<file path="config.mk">
export PLATFORM = ihp-sg13g2
export DESIGN_NAME = dual_fetch_ctrl
export DESIGN_NICKNAME = d
export VERILOG_FILES = /design/src/rtl/dual_fetch_ctrl.sv
export SDC_FILE = /design/constraint.sdc
export NUM_CORES = 1
export LEC_CHECK = 0
export ABC_AREA = 1
export BUFFER_PORTS_ARGS = -buffer_cell sg13g2_buf_2
export CAP_MARGIN = 5
export CORE_UTILIZATION = 30
export CTS_CLUSTER_DIAMETER = 200
export CTS_CLUSTER_SIZE = 7
export DETAILED_ROUTE_END_ITERATION = 8
export PLACE_DENSITY_LB_ADDON = 0.2
export SETUP_SLACK_MARGIN = 0.2
export SYNTH_ARGS = -nofsm -noshare
export SYNTH_HDL_FRONTEND = slang
export SYNTH_SLANG_ARGS = --single-unit
</file>
<file path="constraint.sdc">
create_clock -name clk -period 2.42 [get_ports clk]
set_input_delay 0.484 -clock clk [delete_from_list [all_inputs] [get_ports clk]]
set_output_delay 0.484 -clock clk [all_outputs]
set_load 0.02 [all_outputs]
</file>
<file path="src/rtl/dual_fetch_ctrl.sv">
// Fetch sequencer for the dual-issue core: owns the fetch PC, captures two-word
// memory reads into a small FIFO and presents the two oldest entries to decode.
module dual_fetch_ctrl #(
    parameter int          DEPTH    = 4,
    parameter logic [31:0] RESET_PC = 32'h0,
    parameter int          IM_WORDS = 128
) (
    input  logic                         clk,
    input  logic                         reset,
    input  logic                         fetch_en,
    output logic [31:0]                  im_addr,
    input  logic [31:0]                  im_data,
    input  logic [31:0]                  im_data1,
    input  logic                         redirect_valid,
    input  logic [31:0]                  redirect_pc,
    input  logic [1:0]                   issue_cnt,
    output logic                         inst0_valid,
    output logic [31:0]                  inst0,
    output logic [31:0]                  pc0,
    output logic                         inst1_valid,
    output logic [31:0]                  inst1,
    output logic [31:0]                  pc1,
    output logic [$clog2(DEPTH+1)-1:0]   q_count
);

    localparam int CW = $clog2(DEPTH + 1);
    localparam int PW = $clog2(DEPTH);
    localparam int IW = $clog2(IM_WORDS);
    localparam logic [IW-1:0] LAST_IDX = IW'(IM_WORDS - 1);
    localparam logic [CW-1:0] DEPTH_M1 = CW'(DEPTH - 1);
    localparam logic [CW-1:0] DEPTH_M2 = CW'(DEPTH - 2);

    logic [31:0]   inst_mem_q [DEPTH];
    logic [31:0]   pc_mem_q   [DEPTH];
    logic [PW-1:0] rd_q, rd_d, wr_q, wr_d, rd1, wr1;
    logic [CW-1:0] count_q, count_d, issue_eff, pops, avail, pushes;
    logic [31:0]   fetch_pc_q, fetch_pc_d;
    logic          boundary, push1, push2, wr_en0, wr_en1;

    always_comb begin
        rd1       = rd_q + 1'b1;
        wr1       = wr_q + 1'b1;
        // The last memory word has no valid successor, so only one word is taken there.
        boundary  = (fetch_pc_q[IW+1:2] == LAST_IDX);
        issue_eff = (issue_cnt == 2'd0) ? CW'(0) : (issue_cnt == 2'd1) ? CW'(1) : CW'(2);
        pops      = (issue_eff > count_q) ? count_q : issue_eff;
        avail     = count_q - pops;
        push1     = fetch_en && boundary && (avail <= DEPTH_M1);
        push2     = fetch_en && !boundary && (avail <= DEPTH_M2);
        pushes    = push2 ? CW'(2) : (push1 ? CW'(1) : CW'(0));
        wr_en0    = !reset && !redirect_valid && (push1 || push2);
        wr_en1    = !reset && !redirect_valid && push2;

        rd_d       = rd_q;
        wr_d       = wr_q;
        count_d    = count_q;
        fetch_pc_d = fetch_pc_q;
        if (redirect_valid) begin
            rd_d       = '0;
            wr_d       = '0;
            count_d    = '0;
            fetch_pc_d = {redirect_pc[31:2], 2'b00};
        end else begin
            rd_d       = rd_q + PW'(pops);
            wr_d       = wr_q + PW'(pushes);
            count_d    = avail + pushes;
            fetch_pc_d = fetch_pc_q + (push2 ? 32'd8 : (push1 ? 32'd4 : 32'd0));
        end
    end

    always_ff @(posedge clk) begin
        if (reset) begin
            rd_q       <= '0;
            wr_q       <= '0;
            count_q    <= '0;
            fetch_pc_q <= RESET_PC;
        end else begin
            rd_q       <= rd_d;
            wr_q       <= wr_d;
            count_q    <= count_d;
            fetch_pc_q <= fetch_pc_d;
        end
    end

    // Queue storage needs no reset: entries are only visible through count_q.
    always_ff @(posedge clk) begin
        if (wr_en0) begin
            inst_mem_q[wr_q] <= im_data;
            pc_mem_q[wr_q]   <= fetch_pc_q;
        end
        if (wr_en1) begin
            inst_mem_q[wr1] <= im_data1;
            pc_mem_q[wr1]   <= fetch_pc_q + 32'd4;
        end
    end

    // Decode handshake: slot N carries an instruction when instN_valid=1, and
    // issue_cnt reports how many valid slots (oldest first) were taken this cycle.
    assign im_addr     = fetch_pc_q;
    assign inst0_valid = (count_q != '0);
    assign inst1_valid = (count_q >= CW'(2));
    assign inst0       = inst_mem_q[rd_q];
    assign pc0         = pc_mem_q[rd_q];
    assign inst1       = inst_mem_q[rd1];
    assign pc1         = pc_mem_q[rd1];
    assign q_count     = count_q;

endmodule

</file>
==> results of run 1 <==
[flip-flops by register name, indices dropped and copies added (netlist names)]
register,count
im_addr,30
q_count,3
wr_q,2
inst_mem_q,128
pc_mem_q,120
rd_q,2
[power breakdown]
part           switching, µW  internal, µW  total (µW)
combinational           1440          1000        2440
sequential               535          7690        8220
clock                   1660          3420        5080
[timing repair]
item	4_1_cts	5_1_grt
setup buffers	1	8
hold endpoints to repair	0	0
setup endpoints to repair	70	110
gates resized for setup	23	35
pin swaps	1	8
[worst min path at each step]
| stage | startpoint | end | cells past startpoint |
|---|---|---|---|
| floorplan | inst_mem_q[2][10] | inst_mem_q[2][10] | 2 |
| global placement | inst_mem_q[2][23] | inst_mem_q[2][23] | 2 |
| detailed placement | pc_mem_q[2][25] | pc_mem_q[2][25] | 2 |
| CTS | pc_mem_q[3][14] | pc_mem_q[3][14] | 2 |
| global route | redirect_pc[7] | im_addr[7] | 3 |
| finish | pc_mem_q[2][25] | pc_mem_q[2][25] | 2 |
[cell usage after synthesis]
library cell,n,area (µm²)
o21ai_1,293,2660
a21o_1,67,851
inv_4,2,21.8
nand4_1,3,32.7
buf_1,112,813
a22oi_1,99,1070
dfrbpq_1,285,14000
tiehi,1,7.26
inv_8,1,18.1
nor3_2,4,65.3
nand2_1,325,2360
nand3_1,25,227
and2_1,1,9.07
nor4_1,1,10.9
inv_2,2,14.5
nor2b_2,2,25.4
nor2_2,6,65.3
xor2_1,1,14.5
nand2_2,4,43.5
nand2b_2,1,14.5
tielo,1,7.26
and3_1,1,12.7
nor3_1,10,90.7
inv_1,140,762
nor2_1,346,2510
buf_4,6,87.1
a21oi_1,384,3480
xnor2_1,16,232
nor2b_1,7,63.5
buf_2,76,689
[critical path: cells and delay by family]
family	cells	cell delay [ps]
and+or+nand+nor	13	1320
AOI/OAI and AO/OA	2	180
buffers and inverters	3	310
[through the flow]
stage               hold WS (ps)  area [µm²]  total power, µW  setup TNS, ps  setup slack, ps
CTS                          314       39100            15900              0              188
finish                       312       39300            15700              0              296
global placement             302       36500            10600              0             18.8
detailed placement           304       36500            10700           -183            -47.3
floorplan                    290       32300             9590              0              457
global route                 326       39300            16400              0              167
[routing by layer]
layer	vias to the layer above	track usage (%)
Metal2	7508	17.1
Metal1	8844	-
Metal5	-	0
Metal3	342	16.5
Metal4	8	0.0306
[cell families after synthesis]
| group | count (synthesis) |
|---|---|
| AO/OA/AOI/OAI | 843 |
| AND/OR/NAND/NOR | 736 |
| buffers and inverters | 339 |
| flip-flops | 285 |
| XOR/XNOR | 17 |
| other | 2 |
[layout make-up]
type / count / area (µm²) / area share (%)
Sequential cell: 285 / 14000 / 35.6
Multi-Input combinational cell: 1596 / 13900 / 35.3
Timing Repair Buffer: 577 / 5920 / 15.1
Clock buffer: 57 / 2590 / 6.58
Tie cell: 291 / 2110 / 5.38
Inverter: 145 / 822 / 2.09
Clock inverter: 1 / 7.26 / 0.0185
==> reports/metrics.cfg, run 1 <==
[critical_path]
critPathSlowestCell = nand3_1
crit_end = im_addr[28]
reg2reg_setup_slack_ps = 300
r2r_cells = 18
crit_required_ps = 2580
cp-start-kind = input port
worstPathCellList = buf_2, nor2b_1, nand2_1, a21oi_1, nor2b_1, nor2b_2, o21ai_1, nor3_2, nand3_1, buf_4, nor3_2, nand3_1, nor3_2, buf_2, nand2_2, nand2_1, nand3_1, nand2_1
timing.rr.end = im_addr[28]
crit_start = issue_cnt[0]
r2r-start = im_addr[5]
slowest_delay_ps = 210
worstPathMaxFanout = 4
end_kind = register
worstPathArrival_ps = 2290
path_class = in2reg

[die]
die_w_um = 352
dieHeight_um = 352
top_level_ports = 267
taps = 0
rows = 83
design.die.area_mm2 = 0.124
core-area_mm2 = 0.0994
initial_core_util_pct = 30.4

[route]
drc = 0
wl_metal3_um = 44100
drt_iter0_drc = 884
wl_per_cell_um = 27.6
viasPerCell = 5.66
wl_metal4_um = 1700
routedLengthmetal2_um = 35500
routed-via-count = 16702
ant_nets = 0
finalWirelength_um = 81400
first_pass_iters = 5
top_layer = Metal5

[clock_network]
cts_root_buf = buf_16
cts_tree = done
clk_pin_slew_ps = 20
htreeDepth = 3
clockBufferDepth = 3
cts_buffers = 50
clock_latency_ps = 280
clock_sinks = 285
cts.hold.buffers_added = 0

[place]
portBuffers = 258
dpl.cell_count = 2885
dp.final_hpwl_um = 65600
gp_congestion = 0.549

[pwr]
leakage_uw = 3.96
power_density_mw_per_mm2 = 401
irDropWorstVdd_mv = 10.6

[logic_synthesis]
synth.area.mux_share_pct = 0
synthCells = 2222
yosys_warnings = 1
synth_xor_area_share_pct = 0.816
synth_compound_area_share_pct = 26.7
synth-simple-area-share_pct = 18.3
ys_ff_latch = 285
synth_comb_area_leader = compound AO/OA/AOI/OAI gates
syn_area_mm2 = 0.0302
ys_types = 30
synth_area_per_cell_um2 = 13.6
yosysSeqAreaShare_pct = 46.2

[sta]
max_freq_mhz = 471
slew_viol_final = 0
clock_skew_ps = 6.01
finalCritPeriodShare_pct = 87.8
setup_viol = 0
worst_pin_slew_ps = 368
hold_violations = 0
period_minus_slack_ps = 2120
rsz0062_at_grt = true
drv_fanout = 0
slew-limit-headroom_pct = 85.3

[global_routing]
antenna_found_initial = 0
grt_pass1_wl_um = 120000
grt_pass1_vias = 17000
grt_overflow = 0
grt.total_usage_pct = 8.43
grt_max_degree = 9

[finish]
final_cells = 2952
fill_cells = 6438
utilization_pct = 39.5
mostFrequentLayoutCells = 384 x a21oi_1, 344 x nor2_1, 334 x buf_2, 325 x nand2_1, 293 x o21ai_1
nets = 3048
mostFrequentLayoutCell = a21oi_1
layout-drive-gt1-share_pct = 16.9
syn_to_final_growth_pct = 29.9
diodes = 0

[status]
outcome = finished, final reports clean

[hold_path]
hp-class = reg2reg

[run]
max-cap-violations = 0

Note: power is estimated with default switching activity, not from simulation.
==> inputs of run 2 (changes only) <==
--- a/config.mk
+++ b/config.mk
@@ -8,11 +8,12 @@
 export ABC_AREA = 1
 export BUFFER_PORTS_ARGS = -buffer_cell sg13g2_buf_2
 export CAP_MARGIN = 5
-export CORE_UTILIZATION = 30
+export CORE_UTILIZATION = 60
 export CTS_CLUSTER_DIAMETER = 200
 export CTS_CLUSTER_SIZE = 7
 export DETAILED_ROUTE_END_ITERATION = 8
 export PLACE_DENSITY_LB_ADDON = 0.2
+export RECOVER_POWER = 100
 export SETUP_SLACK_MARGIN = 0.2
 export SYNTH_ARGS = -nofsm -noshare
 export SYNTH_HDL_FRONTEND = slang
==> constraint.sdc (replaced) <==
create_clock -name clk -period 2.6 [get_ports clk]
set_input_delay 0.52 -clock clk [delete_from_list [all_inputs] [get_ports clk]]
set_output_delay 0.52 -clock clk [all_outputs]
set_load 0.02 [all_outputs]
==> reports/metrics.cfg, run 2 (synthesis gave the netlist of run 1 again) <==
[status]
outcome = finished, final reports clean

[global_routing]
antenna_found_initial = 0  ; unchanged
grt_pass1_vias = 16619  ; -2.2%
grt_overflow = 0  ; unchanged
grt_max_degree = 9  ; unchanged
grt.total_usage_pct = 13.8  ; +5.4 points
grt_pass1_wl_um = 113000  ; -6.2%

[sta]
fin_setup_tns_ps = 0  ; unchanged
hold_violations = 0  ; unchanged
clock_skew_ps = 10.6  ; +4.56 ps
max_freq_mhz = 425
drv_fanout = 0  ; unchanged
slew-limit-headroom_pct = 84.0  ; -1.3 points
setup_viol = 0  ; unchanged
finalCritPeriodShare_pct = 90.5
worst_pin_slew_ps = 401  ; +33.2 ps
layout_setup_ws_ps = 246  ; -49.4 ps
period_minus_slack_ps = 2350
rsz0062_at_grt = false
slew_viol_final = 0  ; unchanged

[route]
drc = 0  ; unchanged
drt_iter0_drc = 1122  ; +27%
viasPerCell = 5.98  ; +5.8%
finalWirelength_um = 73100  ; -10%
routedLengthmetal2_um = 37100  ; +4.6%
wl_per_cell_um = 25.1  ; -8.9%
first_pass_iters = 5  ; unchanged
wl_metal4_um = 3990  ; +130%
ant_nets = 0  ; unchanged
routed-via-count = 17420  ; +4.3%
wl_metal3_um = 31900  ; -28%

[pwr]
power.switching_uw = 3230  ; -11%
leakage_uw = 0.998  ; -75%
swShare_pct = 22.9  ; -0.21 points
total_power_uw = 14100  ; -10%
p_int_uw = 10900  ; -10%
irDropWorstVdd_mv = 11.2  ; +5.0%
combPwrFrac_pct = 15.1  ; -0.4 points
seq_power_share_pct = 54.2  ; +2.0 points
power_density_mw_per_mm2 = 376  ; -6.2%
clkPwrFrac_pct = 30.7  ; -1.6 points

[finish]
largest_reg_flops = 128  ; unchanged
syn_to_final_growth_pct = 24.1
final_cell_area_mm2 = 0.0375  ; -4.5%
mostFrequentLayoutCells = 384 x a21oi_1, 366 x buf_1, 346 x nor2_1, 326 x nand2_1, 293 x o21ai_1
layout-drive-gt1-share_pct = 8.59  ; -8.3 points
final_cells = 2911  ; -1.4%
top_register = inst_mem_q
nets = 3007  ; -1.3%
mostFrequentLayoutCell = a21oi_1
diodes = 0  ; unchanged

[place]
dpl.cell_count = 2850  ; -1.2%
gp_congestion = 0.563  ; +2.6%
portBuffers = 258  ; unchanged
dp.final_hpwl_um = 57400  ; -12%
place_area_mm2 = 0.0353  ; -3.2%
place_ws_ps = 94.3  ; +142 ps

[run]
max-cap-violations = 0  ; unchanged

[clock_network]
clk_pin_slew_ps = 20  ; about the same
cts_tree = done
clockBufferDepth = 3  ; unchanged
cts_root_buf = buf_8
clock_sinks = 285  ; unchanged
htreeDepth = 3  ; unchanged
cts.hold.buffers_added = 0  ; unchanged
clock_latency_ps = 320  ; +40 ps
cts_buffers = 50  ; unchanged

[die]
design.die.area_mm2 = 0.0673  ; -46%
rows = 59  ; -29%
die_w_um = 259  ; -26%
initial_core_util_pct = 60.5  ; +30 points
top_level_ports = 267  ; unchanged
core-area_mm2 = 0.0500  ; -50%
dieHeight_um = 259  ; -26%
taps = 0  ; unchanged

[critical_path]
end_kind = primary output
worstPathCellList = inv_4, buf_1, buf_2, buf_2, buf_1, a22oi_1, o21ai_1, a21o_1, buf_1
path_class = reg2out
critPathSlowestCell = dfrbpq_1
r2r_cells = 18  ; unchanged
crit_required_ps = 2080  ; -500 ps
worstPathMaxFanout = 8  ; +4
timing.rr.end = im_addr[30]
reg2reg_setup_slack_ps = 260  ; -40 ps
r2r-start = im_addr[4]
crit_start = rd_q[1]
slowest_delay_ps = 270  ; +60 ps
crit_top_cell = buf_1
cp-start-kind = register
worstPathArrival_ps = 1830  ; -460 ps

[hold_path]
hold_path_end = inst_mem_q[2][25]
hp-class = reg2reg
hp-start = inst_mem_q[2][25]
hold_depth = 2  ; unchanged

run 2: cell types whose count changed in the layout (fill, tap and decap cells not counted), moves of 3 or more:
cell | before | now
buf_8 | 52 | 19
buf_1 | 165 | 366
dfrbpq_2 | 3 | 0
buf_2 | 334 | 156
buf_16 | 60 | 48
inv_2 | 6 | 2
buf_4 | 23 | 4
dfrbpq_1 | 282 | 285
inv_1 | 137 | 140
run 2: stage by stage:
step                hold WS, ps  utilization, %
floorplan                   290               -
global placement            302            70.6
detailed placement          304            70.6
CTS                         313            75.5
global route                329            75.0
finish                      313            75.0
run 2: worst max path at each step:
stage | endpoint | slack (ps)
after global routing | inst1[31] | 110
final | inst1[11] | 250
after CTS | pc1[23] | 190
after detailed placement | im_addr[29] | 90
after floorplan | im_addr[30] | 600
after global placement | im_addr[29] | 200
run 2: per-layer routing:
layer	vias up	share of wire, %	GRT usage [%]
Metal1	8766	-	-
Metal4	7	5.5	0.465
Metal2	7969	51	35.2
Metal5	-	0.10	0
Metal3	678	44	21.1
run 2: final cells by class:
cell class | instances | area, µm²
clock inverter | 1 | 7.26
sequential | 285 | 14000
tie | 291 | 2110
multi-input combinational | 1596 | 13900
inverter | 145 | 820
timing repair buffer | 536 | 4370
fill | 2386 | 12500
clock buffer | 57 | 2390
run 2: power groups by stage:
stage / Sequential (µW) / Clock [µW] / Combinational (µW)
floorplan: 7520 / 0 / 1410
global placement: 7640 / 0 / 2090
detailed placement: 7680 / 0 / 2170
CTS: 7650 / 4320 / 2200
global route: 7740 / 4490 / 2370
finish: 7650 / 4330 / 2130
run 2: what timing repair did:
action | CTS | global route
pin swaps | 0 | 2
setup buffers | 0 | 3
hold endpoints to repair | 0 | 0
gates resized for setup | 5 | 25
endpoints found under the setup margin | 50 | 76
run 2: critical path: cells and delay by family (launching register included):
family / cells / cell delay [ps]
AO/OA/AOI/OAI: 3 / 320
flip-flops: 1 / 270
buffers and inverters: 6 / 930
==> inputs of run 3 (changes only) <==
--- a/config.mk
+++ b/config.mk
@@ -8,11 +8,12 @@
 export ABC_AREA = 1
 export BUFFER_PORTS_ARGS = -buffer_cell sg13g2_buf_2
 export CAP_MARGIN = 5
+export CORE_MARGIN = 24
 export CORE_UTILIZATION = 60
 export CTS_CLUSTER_DIAMETER = 200
 export CTS_CLUSTER_SIZE = 7
 export DETAILED_ROUTE_END_ITERATION = 8
-export PLACE_DENSITY_LB_ADDON = 0.2
+export PLACE_DENSITY = 0.84
 export RECOVER_POWER = 100
 export SETUP_SLACK_MARGIN = 0.2
 export SYNTH_ARGS = -nofsm -noshare
==> reports/metrics.cfg, run 3 (synthesis gave the netlist of run 1 again) <==
[critical_path]
critPathSlowestCell = dfrbpq_1
worstPathMaxFanout = 8  ; unchanged
crit_start = im_addr[4]
end_kind = register
slowest_delay_ps = 260  ; about the same
r2r_cells = 17  ; -1
critPathBufInv = 3  ; -3
r2r-start = im_addr[4]
worstPathArrival_ps = 2540  ; +710 ps
cp-start-kind = register
crit_cells = 17  ; +8
worstPathCellList = inv_8, nor3_1, inv_2, nor2_2, nand2_1, nor2_2, o21ai_1, nor3_2, nand3_1, buf_4, nor3_2, nand3_1, nor2_2, nand2b_2, o21ai_1, nand2_1, nand2_1
crit_required_ps = 2800  ; +720 ps
path_class = reg2reg
critPathTopFamily = simple AND/OR/NAND/NOR gates

[finish]
nets = 3002  ; -0.17%
mostFrequentLayoutCell = a21oi_1
top_register = inst_mem_q
layout-drive-gt1-share_pct = 12.2  ; +3.6 points
largest_reg_flops = 128  ; unchanged
register_area_mm2 = 0.0140  ; unchanged
multiInputGateArea_mm2 = 0.0138  ; about the same
final_cell_area_mm2 = 0.0376  ; +0.36%
mostFrequentLayoutCells = 384 x a21oi_1, 346 x nor2_1, 326 x nand2_1, 293 x o21ai_1
diodes = 0  ; unchanged
fill_cells = 2176  ; -8.8%
syn_to_final_growth_pct = 24.5

[die]
die_w_um = 272  ; +5.0%
taps = 0  ; unchanged
initial_core_util_pct = 61.5  ; +1.0 points
design.die.area_mm2 = 0.0742  ; +10%
dieHeight_um = 272  ; +5.0%
top_level_ports = 267  ; unchanged
core-area_mm2 = 0.0491  ; -1.7%
rows = 58  ; -1.7%

[global_routing]
grt_pass1_vias = 16575  ; -0.26%
grt_pass1_wl_um = 114000  ; +0.78%
antenna_found_initial = 0  ; unchanged
grt_max_degree = 9  ; unchanged
grt_overflow = 0  ; unchanged
grt.total_usage_pct = 12.9  ; -0.92 points

[status]
outcome = finished, final reports clean

[route]
first_pass_iters = 5  ; unchanged
viasPerCell = 6.06  ; +1.3%
routed-via-count = 17622  ; +1.2%
wl_per_cell_um = 25.7  ; +2.5%
ant_nets = 0  ; unchanged
drt_iter0_drc = 1272  ; +13%
finalWirelength_um = 74800  ; +2.3%
drc = 0  ; unchanged

[clock_network]
cts_root_buf = buf_8
clock_sinks = 285  ; unchanged
cts.hold.buffers_added = 0  ; unchanged
clockBufferDepth = 3  ; unchanged
cts_buffers = 50  ; unchanged
htreeDepth = 3  ; unchanged
clock_latency_ps = 320  ; about the same
clk_pin_slew_ps = 20  ; about the same
cts_tree = done

[hold_path]
hold_depth = 2  ; unchanged
hp-start = inst_mem_q[2][7]
hp-class = reg2reg

[place]
portBuffers = 258  ; unchanged
dp.final_hpwl_um = 59400  ; +3.3%
gp_congestion = 0.551  ; -2.2%
place_area_mm2 = 0.0352  ; -0.26%

[sta]
hold_violations = 0  ; unchanged
period_minus_slack_ps = 2340  ; -17.1 ps
slew_viol_final = 0  ; unchanged
drv_fanout = 0  ; unchanged
rsz0062_at_grt = true
slew-limit-headroom_pct = 86.4  ; +2.4 points
fin_setup_tns_ps = 0  ; unchanged
setup_viol = 0  ; unchanged
max_freq_mhz = 428  ; +0.73%
clock_skew_ps = 6.49  ; -4.08 ps
finalCritPeriodShare_pct = 89.9  ; -0.66 points
worst_pin_slew_ps = 340  ; -60.9 ps

[pwr]
power.switching_uw = 3250  ; +0.85%
leakage_uw = 0.964  ; -3.4%
swShare_pct = 22.9  ; +0.036 points
power_density_mw_per_mm2 = 377  ; +0.33%
clkPwrFrac_pct = 30.5  ; -0.2 points
p_int_uw = 11000  ; +0.65%
combPwrFrac_pct = 15.6  ; +0.5 points
seq_power_share_pct = 53.9  ; -0.3 points
irDropWorstVdd_mv = 7.61  ; -32%

[run]
max-cap-violations = 0  ; unchanged

[run 3: cell types whose count changed in the layout (fill, tap and decap cells not counted)]
cell    before  now
buf_1      366  256
buf_2      156  263
buf_4        4    2
nor3_1       9   10
nor3_2       5    4
[run 3: path summary, 6_finish.rpt]
path | to | slack, ps
max | im_addr[24] | 260
min | inst_mem_q[2][7] | 310
max reg2reg | im_addr[24] | 260
min reg2reg | inst_mem_q[2][7] | 310
[run 3: layout make-up]
type	instances	share of cell area, %
clock buffer	57	6.35
clock inverter	1	0.0193
inverter	145	2.18
multi-input combinational	1596	36.8
sequential	285	37.1
tie	291	5.61
timing repair buffer	531	12.0
[run 3: stage by stage]
step	power [µW]	setup WS, ps	hold slack [ps]	instances	utilization, %
floorplan	8930	601	290	2511	-
global placement	9760	175	303	2843	71.7
detailed placement	9880	74.2	305	2843	71.7
CTS	14200	208	314	2901	76.6
global route	14700	94.4	324	2906	76.6
finish	14200	263	315	2906	76.6
[run 3: power groups by stage]
stage | Combinational [µW] | Clock [µW] | Sequential (µW)
3_5_place_dp | 2190 | 0 | 7690
5_1_grt | 2460 | 4500 | 7740
4_1_cts | 2220 | 4340 | 7650
3_3_place_gp | 2110 | 0 | 7650
2_1_floorplan | 1410 | 0 | 7520
6_report | 2210 | 4330 | 7660
[run 3: per-layer routing]
layer / vias up / GRT usage [%] / routed length [µm]
Metal4: 10 / 0.484 / 5080
Metal1: 8750 / - / -
Metal2: 8076 / 32.5 / 36800
Metal3: 786 / 20.0 / 32900
Metal5: - / 0 / 32
[run 3: repair_timing]
item,in CTS,in global routing
setup endpoints to repair,58,60
gates resized for setup,5,14
setup buffers,0,5
pin swaps,0,3
[run 3: worst register-to-register path, delay by kind of cell, from the launching register on]
| family | cells | stage delay [ps] |
|---|---|---|
| AOI/OAI and AO/OA | 2 | 270 |
| DFF | 1 | 260 |
| buffers and inverters | 3 | 250 |
| and+or+nand+nor | 12 | 1430 |
